**src/rtl/instruction_fetch.sv**
```systemverilog
`default_nettype none
// ============================================================================
// Module  : instruction_fetch
// Fetches one 16-bit word per PC over a req/ack handshake into an IR and
// steers the program counter (increment after a good fetch, load on flush).
// Revision: 1.0
// ============================================================================
module instruction_fetch #(
  parameter int TIMEOUT = 16
) (
  input  logic        clk,
  input  logic        rst,
  input  logic        run,
  input  logic [15:0] pc_in,
  output logic        pc_enable,
  output logic        pc_select,
  input  logic        flush,
  output logic        mem_req,
  output logic [15:0] mem_addr,
  input  logic        mem_ack,
  input  logic [15:0] mem_rdata,
  output logic [15:0] ir_out,
  output logic        ir_valid,
  input  logic        ir_ready,
  output logic        fetch_err
);

  localparam int CNT_W = $clog2(TIMEOUT);
  localparam logic [CNT_W-1:0] CNT_LAST = CNT_W'(TIMEOUT - 1);

  localparam logic [2:0] S_IDLE  = 3'd0;
  localparam logic [2:0] S_ISSUE = 3'd1;
  localparam logic [2:0] S_WAIT  = 3'd2;
  localparam logic [2:0] S_HOLD  = 3'd3;
  localparam logic [2:0] S_ERR   = 3'd4;

  logic [2:0]       state;
  logic [CNT_W-1:0] wait_cnt;
  logic             flush_pend;
  logic             flush_act;
  logic             fetch_good;

  // Flush owns the PC strobe; a good fetch only increments when no flush is live.
  assign flush_act  = flush && (state != S_ERR);
  assign fetch_good = (state == S_WAIT) && mem_ack && !flush_pend && !flush;
  assign pc_select  = flush_act;
  assign pc_enable  = flush_act || fetch_good;
  assign mem_req    = (state == S_WAIT);
  assign ir_valid   = (state == S_HOLD);
  assign fetch_err  = (state == S_ERR);

  always_ff @(posedge clk or negedge rst) begin
    if (!rst) begin
      state      <= S_IDLE;
      mem_addr   <= '0;
      ir_out     <= '0;
      wait_cnt   <= '0;
      flush_pend <= 1'b0;
    end else begin
      case (state)
        S_IDLE: begin
          if (!flush && run) state <= S_ISSUE;
        end
        S_ISSUE: begin
          // On flush stay here so the reloaded PC is sampled next cycle.
          if (!flush) begin
            mem_addr <= pc_in;
            wait_cnt <= '0;
            state    <= S_WAIT;
          end
        end
        S_WAIT: begin
          if (mem_ack) begin
            flush_pend <= 1'b0;
            if (flush_pend || flush) begin
              state <= S_ISSUE;
            end else begin
              ir_out <= mem_rdata;
              state  <= S_HOLD;
            end
          end else begin
            if (flush) flush_pend <= 1'b1;
            if (wait_cnt == CNT_LAST) state <= S_ERR;
            else wait_cnt <= wait_cnt + 1'b1;
          end
        end
        S_HOLD: begin
          if (flush) state <= S_ISSUE;
          else if (ir_ready) state <= run ? S_ISSUE : S_IDLE;
        end
        S_ERR:   state <= S_ERR;
        default: state <= S_IDLE;
      endcase
    end
  end

endmodule
`default_nettype wire

```
**config.mk**
```make
export PLATFORM = ihp-sg13g2
export DESIGN_NAME = instruction_fetch
export DESIGN_NICKNAME = d
export VERILOG_FILES = /design/src/rtl/instruction_fetch.sv
export SDC_FILE = /design/constraint.sdc
export NUM_CORES = 1
export LEC_CHECK = 0
export BUFFER_PORTS_ARGS = -buffer_cell sg13g2_buf_2
export CELL_PAD_IN_SITES_DETAIL_PLACEMENT = 0
export CELL_PAD_IN_SITES_GLOBAL_PLACEMENT = 2
export CORE_UTILIZATION = 36
export CTS_CLUSTER_DIAMETER = 60
export DETAILED_ROUTE_END_ITERATION = 16
export PLACE_DENSITY = 0.95
export RECOVER_POWER = 100
export SYNTH_ARGS = -nofsm -noshare
export SYNTH_HDL_FRONTEND = slang
export SYNTH_SLANG_ARGS = --single-unit
```
**constraint.sdc**
```tcl
create_clock -name clk -period 2.4 [get_ports clk]
set_input_delay 0.36 -clock clk [delete_from_list [all_inputs] [get_ports clk]]
set_output_delay 0.36 -clock clk [all_outputs]
set_load 0.01 [all_outputs]
```
## Yosys cells after proc, flatten, opt, wreduce, memory -nomap -nowiden

Index checks and enable logic that the tools add are counted.

| storage, ports and cells | value |
|---|---|
| output and inout bits | 37 |
| register bits | 40 |

| operators by class | value |
|---|---|
| reductions and logical operators | 17 |
| equal/unequal tests | 12 |
| $add $sub $neg | 1 |
| mux-type cells | 15 |
| bitwise operators | 2 |

Operators by type and width:

| kind | number |
|---|---|
| $mux W3 | 6 |
| $pmux W3 S5 | 1 |
| $mux W4 | 3 |
| $ne A2 B2 Y1 const B | 4 |
| $pmux W4 S2 | 1 |
| $reduce_and A4 Y1 | 2 |
| $eq A3 B2 Y1 const B | 2 |
| $logic_and A1 B1 Y1 | 5 |
| $add A4 B1 Y4 const B | 1 |
| $eq A4 B4 Y1 const B | 1 |
| $reduce_and A2 Y1 | 2 |
| $reduce_bool A2 Y1 | 2 |
| $eq A3 B1 Y1 const B | 1 |
| $eq A3 B3 Y1 const B | 1 |
| $logic_not A3 Y1 | 1 |
| $mux W1 | 3 |
| $ne A3 B1 Y1 const B | 1 |
| $ne A3 B2 Y1 const B | 1 |
| $ne A3 B3 Y1 const B | 1 |
| $reduce_and A3 Y1 | 1 |
| $logic_not A1 Y1 | 2 |
| $logic_or A1 B1 Y1 | 2 |
| $mux W2 | 1 |
| $not A1 Y1 | 2 |

## Depth between registers and ports, before layout

Gate-level depths: netlist of the first run.

| logic depth | value |
|---|---|
| depth after elaboration | 5 |
| mapped depth | 5 |

## Least setup slack after synthesis of the first run

No wires, ideal clock.

| path | value |
|---|---|
| path kind | input to output |
| start point | in mem_ack |
| end point | out pc_enable |
| stages | 5 |
| data required time | 2040 ps |
| arrival time | 817 ps |
| path buffers | 2 |
| setup slack | 1223 ps |
| cell sequence | nand2b_1 > nor4_2 > buf_8 > buf_16 > or2_2 |

| on the way | value |
|---|---|
| word-level cells in the longest chain between the ends | 4 |

Ends and longest elaborated chain:

| item | line | text |
|---|---|---|
| start, declared | 20 | `input logic mem_ack,` |
| $logic_and A1 B1 Y1 (3 in a row) | 45 | `assign fetch_good = (state == S_WAIT) && mem_ack && !flush_pend && !flush;` |
| $logic_or A1 B1 Y1 | 47 | `assign pc_enable = flush_act \|\| fetch_good;` |
| end, declared | 15 | `output logic pc_enable,` |

No other way between the ends.

## Final worst setup path of the first run

| path | value |
|---|---|
| start point | reg state[1] |
| end point | out pc_enable |

| on the way | value |
|---|---|
| word-level cells in the longest chain between the ends | 5 |
| elaborated cells between the ends (all ways) | 7 |
| those cells by class | 2 x eq/ne; 5 x reduce/logical |

Ends and longest elaborated chain:

| item | line | text |
|---|---|---|
| start, declared | 37 | `logic [2:0] state;` |
| start signal, assigned | 89 | `else if (ir_ready) state <= run ? S_ISSUE : S_IDLE;` |
| $eq A3 B2 Y1 | 45 |  |
| $logic_and A1 B1 Y1 (3 in a row) | 45 |  |
| $logic_or A1 B1 Y1 (*) | 47 |  |

Mark *: on every way between the ends. The rest lies on a longest branch, timed or not.

==> results of run 1 <==
==> metal layers <==
| metal | routed length (um) | GRT usage | vias up |
|---|---|---|---|
| Metal4 | 28 | 0 | 0 |
| Metal3 | 2800 | 0.0816 | 6 |
| Metal2 | 3120 | 0.131 | 494 |
| Metal1 | - | - | 636 |
| Metal5 | 0 | 0 | - |
==> power groups by stage <==
stage / Sequential [mW] / Clock (mW) / Combinational, mW
2_1_floorplan: 1.47 / 0 / 0.294
3_3_place_gp: 1.43 / 0 / 0.628
3_5_place_dp: 1.44 / 0 / 0.632
4_1_cts: 1.43 / 0.284 / 0.634
5_1_grt: 1.44 / 0.312 / 0.619
6_report: 1.41 / 0.277 / 0.559
==> flip-flops by register name, summed over array words and instances, names as in the netlist <==
| register | cells |
|---|---|
| wait_cnt | 4 |
| state | 3 |
| mem_addr | 16 |
| ir_out | 16 |
| flush_pend | 1 |
==> cells in the final DEF (no fill, tap or decap), drive strengths merged <==
cell type and count:
nor4 4, nor2b 3, a21o 2, a21oi 6
or2 1, nand2 3, o21ai 1, buf 93
and2 1, mux2 33, nand2b 2, and3 1
dfrbpq 40, nor3 2, and4 1, nor2 7
inv 4, a221oi 3, a22oi 1
==> worst max-delay path, delay by kind of cell (launching register included) <==
kind,cells,cell delay (ns)
flip-flops,1,0.22
buffers and inverters,1,0.10
AND/OR/NAND/NOR,3,0.87
==> layout make-up <==
| cell class | instances | area share |
|---|---|---|
| Sequential cell | 40 | 0.519 |
| Timing Repair Buffer | 84 | 0.179 |
| Multi-Input combinational cell | 71 | 0.261 |
| Clock buffer | 9 | 0.0346 |
| Inverter | 4 | 0.00720 |
==> worst max path at each step <==
| stage | start | end | cells past startpoint |
|---|---|---|---|
| 3_5_place_dp | flush | mem_addr[13] | 6 |
| 6_report | state[1] | pc_enable | 4 |
| 3_3_place_gp | flush | mem_addr[15] | 6 |
| 2_1_floorplan | mem_ack | pc_enable | 5 |
| 4_1_cts | state[1] | pc_enable | 4 |
| 5_1_grt | state[1] | pc_enable | 4 |
==> kinds of logic after synthesis <==
logic type,share of synthesized area
and+or+nand+nor,0.0855
DFF,0.632
AOI/OAI and AO/OA,0.0462
muxes,0.197
buffers and inverters,0.0386
==> stage by stage <==
stage | setup slack, ns | cells | instance area [um2] | hold WS (ns)
after floorplan | 1.22 | 118 | 3100 | 0.259
after global placement | 0.969 | 199 | 3750 | 0.287
after detailed placement | 0.951 | 199 | 3750 | 0.283
after CTS | 0.858 | 208 | 3880 | 0.296
after global routing | 0.434 | 208 | 3780 | 0.293
final | 0.614 | 208 | 3780 | 0.293
==> reports/results.tsv, run 1 <==
metric	value	unit
drv_fanout	0	
multi_input_area	985	um2
peakVddDrop	2.79	mV
hpwl	4.91	mm
swShare	0.221	
power_leakage	306	nW
first_pass_iters	4	
ios	75	
avgRoutedWirePerCell	28.6	um
via_count	1136	
p_int	1.75	mW
synth_top_cell_area_share	0.632	
syn_avg_cell_area	26.3	um2
fill_cells	502	
min_period_over_period	0.744	
yosysTopAreaCell	dfrbpq_1	
drt_iter0_drc	62	
via_per_inst	5.46	
drcViolationCount	0	
slowest_delay	0.50	ns
crit_type	register to primary output	
rsz0062_at_grt	false	
track_usage	0.0516	
outcome	finished clean	
cts_sinks	40	
crit_slowest_cell	nor4_1	
gp_congestion	0.507	
r2r_end	ir_out[1]	
fin_crit	1.79	ns
worst-r2r-setup-slack	0.86	ns
grt_max_degree	9	
netlist_area	3100	um2
syn_nets	156	
final_net_count	248	
ys_types	26	
end_kind	primary output	
ant_nets	0	
max_freq	560	MHz
utilization	0.452	
worst_pin_slew	0.565	ns
grt_pass1_vias	1288	
clock_skew	0.00365	ns
postCtsResizedCells	0	
cts-root-buf	buf_4	
syn_inst	118	
synth_seq_cells	40	
drv_cap	0	
grt_pass1_wl	8.73	mm
cts_tree	done	
clockPowerShare	0.123	
slew_viol_final	0	
synthTopCellsByArea	dfrbpq_1 (63%), mux2_1 (15%), mux2_2 (4.5%)	
die_h	128	um
h-tree-depth	3	
postCtsSetupBuffers	0	
cts_max_path_buffers	2	
wirelength	5.95	mm
crit_chain	nand2b_1 -> nor4_1 -> or2_2 -> buf_1	
cts_hold_buf	0	
synth_top_cells_by_count	dfrbpq_1 (40), mux2_1 (26), mux2_2 (7), a21oi_1 (6), nor2_1 (5)	
ys.flop_type	dfrbpq_1	
tns	0	ns
seqCellArea	1960	um2
p_seq_frac	0.629	
min_from	flush_pend	
cp.required	2.04	ns
min_path_type	register to register	
arrival	1.43	ns
area.growth.synth_to_final	21.9	%
std_cell_rows	24	
seq_area_frac_synth	0.632	
setup_viol	0	
p_comb_frac	0.248	
start_util	0.371	
dieArea	16300	um2
hold-path-endpoint	flush_pend	
finalHoldViolCount	0	
antenna_found_initial	0	
clk_pin_slew	0.04	ns
clock_latency	0.23	ns
pwr_density_cell	596	nW/um2
numCtsBuffers	9	
synth.most_common_cell	dfrbpq_1	
startpoint_type	register	
cp_max_fo	6	
coreArea	8360	um2
port_buffers	74	
die_x	128	um
reg2regPathDepth	4	
yosysWarnings	1	
min_path_cells	2	
r2r_start	state[1]	
overflow	0	
slew_headroom	0.775	
n_antenna_cell	0	
power	2.25	mW
drive_above_1_share	0.264	
power.switching	0.497	mW
n_tap_cell	0	
Power figures use the tool's default switching activity.
==> inputs of run 2 (changes only) <==
--- a/config.mk
+++ b/config.mk
@@ -8,10 +8,10 @@
 export BUFFER_PORTS_ARGS = -buffer_cell sg13g2_buf_2
 export CELL_PAD_IN_SITES_DETAIL_PLACEMENT = 0
 export CELL_PAD_IN_SITES_GLOBAL_PLACEMENT = 2
-export CORE_UTILIZATION = 36
+export CORE_UTILIZATION = 33
 export CTS_CLUSTER_DIAMETER = 60
 export DETAILED_ROUTE_END_ITERATION = 16
-export PLACE_DENSITY = 0.95
+export PLACE_DENSITY = 0.91
 export RECOVER_POWER = 100
 export SYNTH_ARGS = -nofsm -noshare
 export SYNTH_HDL_FRONTEND = slang
==> constraint.sdc (replaced) <==
create_clock -name clk -period 1.73 [get_ports clk]
set_input_delay 0.2595 -clock clk [delete_from_list [all_inputs] [get_ports clk]]
set_output_delay 0.2595 -clock clk [all_outputs]
set_load 0.01 [all_outputs]
==> reports/results.tsv, run 2 (synthesized netlist as in run 1, its figures left out) <==
metric	value	unit
dpl-instance-area	3750	um2
power_leakage	353	nW
pwr_density_cell	825	nW/um2
tns	0	ns
p_comb_frac	0.251	
seqCellArea	1960	um2
clockPowerShare	0.122	
start_util	0.340	
die_x	132	um
setup_slack	0.221	ns
overflow	0	
cp_max_fo	8	
metal4_usage	0	
setup_viol	0	
hpwl	5.00	mm
multi_input_area	1000	um2
arrival	1.25	ns
slew_viol_final	0	
top_regs	ir_out (16), mem_addr (16), wait_cnt (4)	
grt_use_metal2	0.110	
max_freq	663	MHz
drt_iter0_drc	30	
cp.required	1.47	ns
clock_skew	0.00407	ns
postCtsResizedCells	0	
power.switching	0.697	mW
slowest_delay	0.37	ns
h-tree-depth	3	
n_tap_cell	0	
n_antenna_cell	0	
worst-path-buf-inv	1	
swShare	0.223	
end_kind	primary output	
utilization	0.416	
finish.instance_area	3790	um2
crit_type	register to primary output	
cts_hold_buf	0	
std_cell_rows	25	
postCtsSetupBuffers	0	
grt_max_degree	9	
grt_pass1_wl	8.95	mm
cts_sinks	40	
ant_nets	0	
ios	75	
grt-busiest-layer	Metal2	
outcome	finished clean	
area.growth.synth_to_final	22.4	%
cts-root-buf	buf_4	
cpLargestDelayFamily	simple AND/OR/NAND/NOR gates	
drv_cap	0	
fin_crit	1.51	ns
globalRoutemetal3Util	0.0850	
startpoint_type	register	
antenna_found_initial	0	
power	3.13	mW
crit_slowest_cell	nor4_2	
crit_chain	nand2b_2 -> nor4_2 -> or2_2 -> buf_1	
dieArea	17400	um2
track_usage	0.0481	
final_common_cell	buf_1	
pre_cts_ws	0.366	ns
gp_congestion	0.499	
via_per_inst	5.67	
die_h	132	um
numCtsBuffers	9	
min_path_type	input pin to register	
p_int	2.43	mW
final_net_count	248	
cts_tree	done	
finalHoldViolCount	0	
wirelength	5.97	mm
fill_cells	562	
layout_common_cells	buf_1 (48), dfrbpq_1 (40), buf_2 (36)	
rsz0062_at_grt	false	
via_count	1180	
peakVddDrop	4.77	mV
min_period_over_period	0.872	
first_pass_iters	3	
avgRoutedWirePerCell	28.7	um
clock_latency	0.22	ns
port_buffers	74	
grt_pass1_vias	1295	
p_seq_frac	0.627	
coreArea	9120	um2
drcViolationCount	0	
slew_headroom	0.837	
cts_max_path_buffers	2	
drive_above_1_share	0.274	
clk_pin_slew	0.04	ns
worst_pin_slew	0.407	ns
drv_fanout	0	
## run 2: cell types whose count changed in the layout (fill, tap and decap cells not counted)
cell,before,now
nand2b_1,2,1
nand2b_2,0,1
nor4_2,0,1
nor4_1,4,3
## run 2: path summary, 6_finish.rpt
check,startpoint,to,slack (ns),cells after the start
worst max-delay path,state[2],pc_enable,0.22,4
worst min register to register,flush_pend,flush_pend,0.29,2
max in group asynchronous,rst,mem_addr[6],0.97,3
worst min-delay path,mem_ack,flush_pend,0.22,2
min in group asynchronous,rst,mem_addr[14],0.30,1
worst max register to register,state[2],ir_out[6],0.34,4
## run 2: routing by layer
layer / up-vias / wire length (um)
Metal5: - / 0
Metal4: 0 / 0
Metal3: 0 / 2970
Metal2: 540 / 3000
Metal1: 640 / -
## run 2: power by group through the flow
stage	combinational [mW]	sequential (mW)	clock (mW)
5_1_grt	0.864	2.00	0.432
4_1_cts	0.886	1.98	0.395
3_5_place_dp	0.880	1.99	0
3_3_place_gp	0.881	1.99	0
6_report	0.787	1.96	0.382
2_1_floorplan	0.407	2.04	0
## run 2: through the flow
step                      hold WS (ns)  std cells
after CTS                        0.215        208
after global routing             0.209        208
after floorplan                  0.259        118
after global placement           0.282        199
after detailed placement         0.279        199
final                            0.216        208
## run 2: cell type report
type	instances	area share
sequential	40	0.516
multi-input combinational	71	0.264
timing repair buffer	84	0.178
clock buffer	9	0.0344
inverter	4	0.00717
==> inputs of run 3 (changes only) <==
--- a/config.mk
+++ b/config.mk
@@ -11,8 +11,8 @@
 export CORE_UTILIZATION = 33
 export CTS_CLUSTER_DIAMETER = 60
 export DETAILED_ROUTE_END_ITERATION = 16
-export PLACE_DENSITY = 0.91
-export RECOVER_POWER = 100
+export PLACE_DENSITY = 0.78
+export RECOVER_POWER = 50
 export SYNTH_ARGS = -nofsm -noshare
 export SYNTH_HDL_FRONTEND = slang
 export SYNTH_SLANG_ARGS = --single-unit
==> reports/results.tsv, run 3 (synthesized netlist as in run 1, its figures left out) <==
metric	value	unit
outcome	finished clean	
clk_pin_slew	0.04	ns
hold-path-endpoint	ir_out[12]	
clock_skew	0.00659	ns
reg2regPathDepth	4	
dpl-instance-area	3750	um2
swShare	0.227	
drcViolationCount	0	
start_util	0.340	
n_antenna_cell	0	
p_int	2.47	mW
p_seq_frac	0.619	
crit_type	register to primary output	
cts_max_path_buffers	2	
max_freq	649	MHz
end_kind	primary output	
std_cell_rows	25	
p_comb_frac	0.258	
gp_congestion	0.485	
cp.required	1.47	ns
slew_viol_final	0	
postCtsSetupBuffers	0	
min_period_over_period	0.891	
drive_above_1_share	0.386	
hpwl	5.26	mm
min_path_cells	2	
wirelength	6.45	mm
postCtsResizedCells	0	
drv_cap	0	
r2r_start	state[1]	
via_per_inst	5.89	
numCtsBuffers	9	
final_common_cell	buf_2	
grt_pass1_wl	9.88	mm
finish.instance_area	3840	um2
ant_nets	0	
drv_fanout	0	
setup_viol	0	
power.switching	0.724	mW
via_count	1220	
cts_tree	done	
drt_iter0_drc	78	
crit_slowest_cell	nor4_2	
r2r_end	ir_out[5]	
ios	75	
slowest_delay	0.39	ns
finalHoldViolCount	0	
h-tree-depth	3	
avgRoutedWirePerCell	31.1	um
rsz0062_at_grt	false	
min_path_type	input pin to register	
min_from	mem_rdata[12]	
power_leakage	350	nW
setup_slack	0.189	ns
coreArea	9120	um2
n_tap_cell	0	
dieArea	17400	um2
antenna_found_initial	0	
startpoint_type	register	
cts_sinks	40	
cts_hold_buf	0	
port_buffers	74	
clock_latency	0.23	ns
crit_chain	nand2b_2 -> nor4_2 -> or2_2 -> buf_2	
power	3.19	mW
cp_max_fo	8	
clockPowerShare	0.123	
peakVddDrop	6.90	mV
first_pass_iters	4	
pwr_density_cell	831	nW/um2
cts-root-buf	buf_4	
top_regs	ir_out (16), mem_addr (16), wait_cnt (4)	
fin_crit	1.54	ns
grt_pass1_vias	1406	
die_x	132	um
dp_cells	198	
slew_headroom	0.830	
worst-r2r-setup-slack	0.37	ns
layout_common_cells	buf_2 (56), dfrbpq_1 (40), buf_1 (27)	
arrival	1.28	ns
worst_pin_slew	0.427	ns
final_net_count	247	
overflow	0	
pre_cts_ws	0.366	ns
track_usage	0.0535	
die_h	132	um
tns	0	ns
stdcell_count	207	
area.growth.synth_to_final	23.9	%
grt_max_degree	9	
-- run 3: cell types whose count changed in the layout (fill, tap and decap cells not counted), sizes merged --
cell and delta:
buf -1
-- run 3: final cells by class --
class / count / area, um2
fill: 572 / 5280
sequential: 40 / 1960
timing repair buffer: 83 / 704
multi-input combinational: 71 / 1020
inverter: 4 / 27.2
clock buffer: 9 / 131
-- run 3: power by group through the flow --
stage / Clock [mW] / Combinational, mW / Sequential [mW]
floorplan: 0 / 0.407 / 2.04
global placement: 0 / 0.868 / 1.98
detailed placement: 0 / 0.880 / 2.00
CTS: 0.400 / 0.887 / 1.99
global route: 0.440 / 0.905 / 2.02
finish: 0.392 / 0.823 / 1.98
-- run 3: worst max path at each step --
stage	start	to	slack [ns]	cells past startpoint
2_1_floorplan	state[2]	pc_enable	0.70	5
3_3_place_gp	mem_ack	ir_out[5]	0.41	5
3_5_place_dp	mem_ack	ir_out[5]	0.37	5
4_1_cts	state[1]	pc_enable	0.15	4
5_1_grt	state[1]	pc_enable	0.06	4
6_report	state[1]	pc_enable	0.19	4
-- run 3: worst max-delay path, delay by kind of cell (launching register included) --
kind	cells	cell delay [ns]
buf+inv	1	0.09
simple gates	3	0.72
flops	1	0.25
-- run 3: stage by stage --
step                hold WS [ns]   util
floorplan                  0.259      -
global placement           0.272  0.411
detailed placement         0.272  0.411
CTS                        0.206  0.425
global route               0.192  0.421
finish                     0.217  0.421
-- run 3: per-layer routing --
metal / vias to the layer above / track usage / wire length [um]
Metal5: - / 0 / 0
Metal4: 0 / 0 / 42
Metal3: 8 / 0.0886 / 3020
Metal2: 575 / 0.130 / 3380
Metal1: 637 / - / -
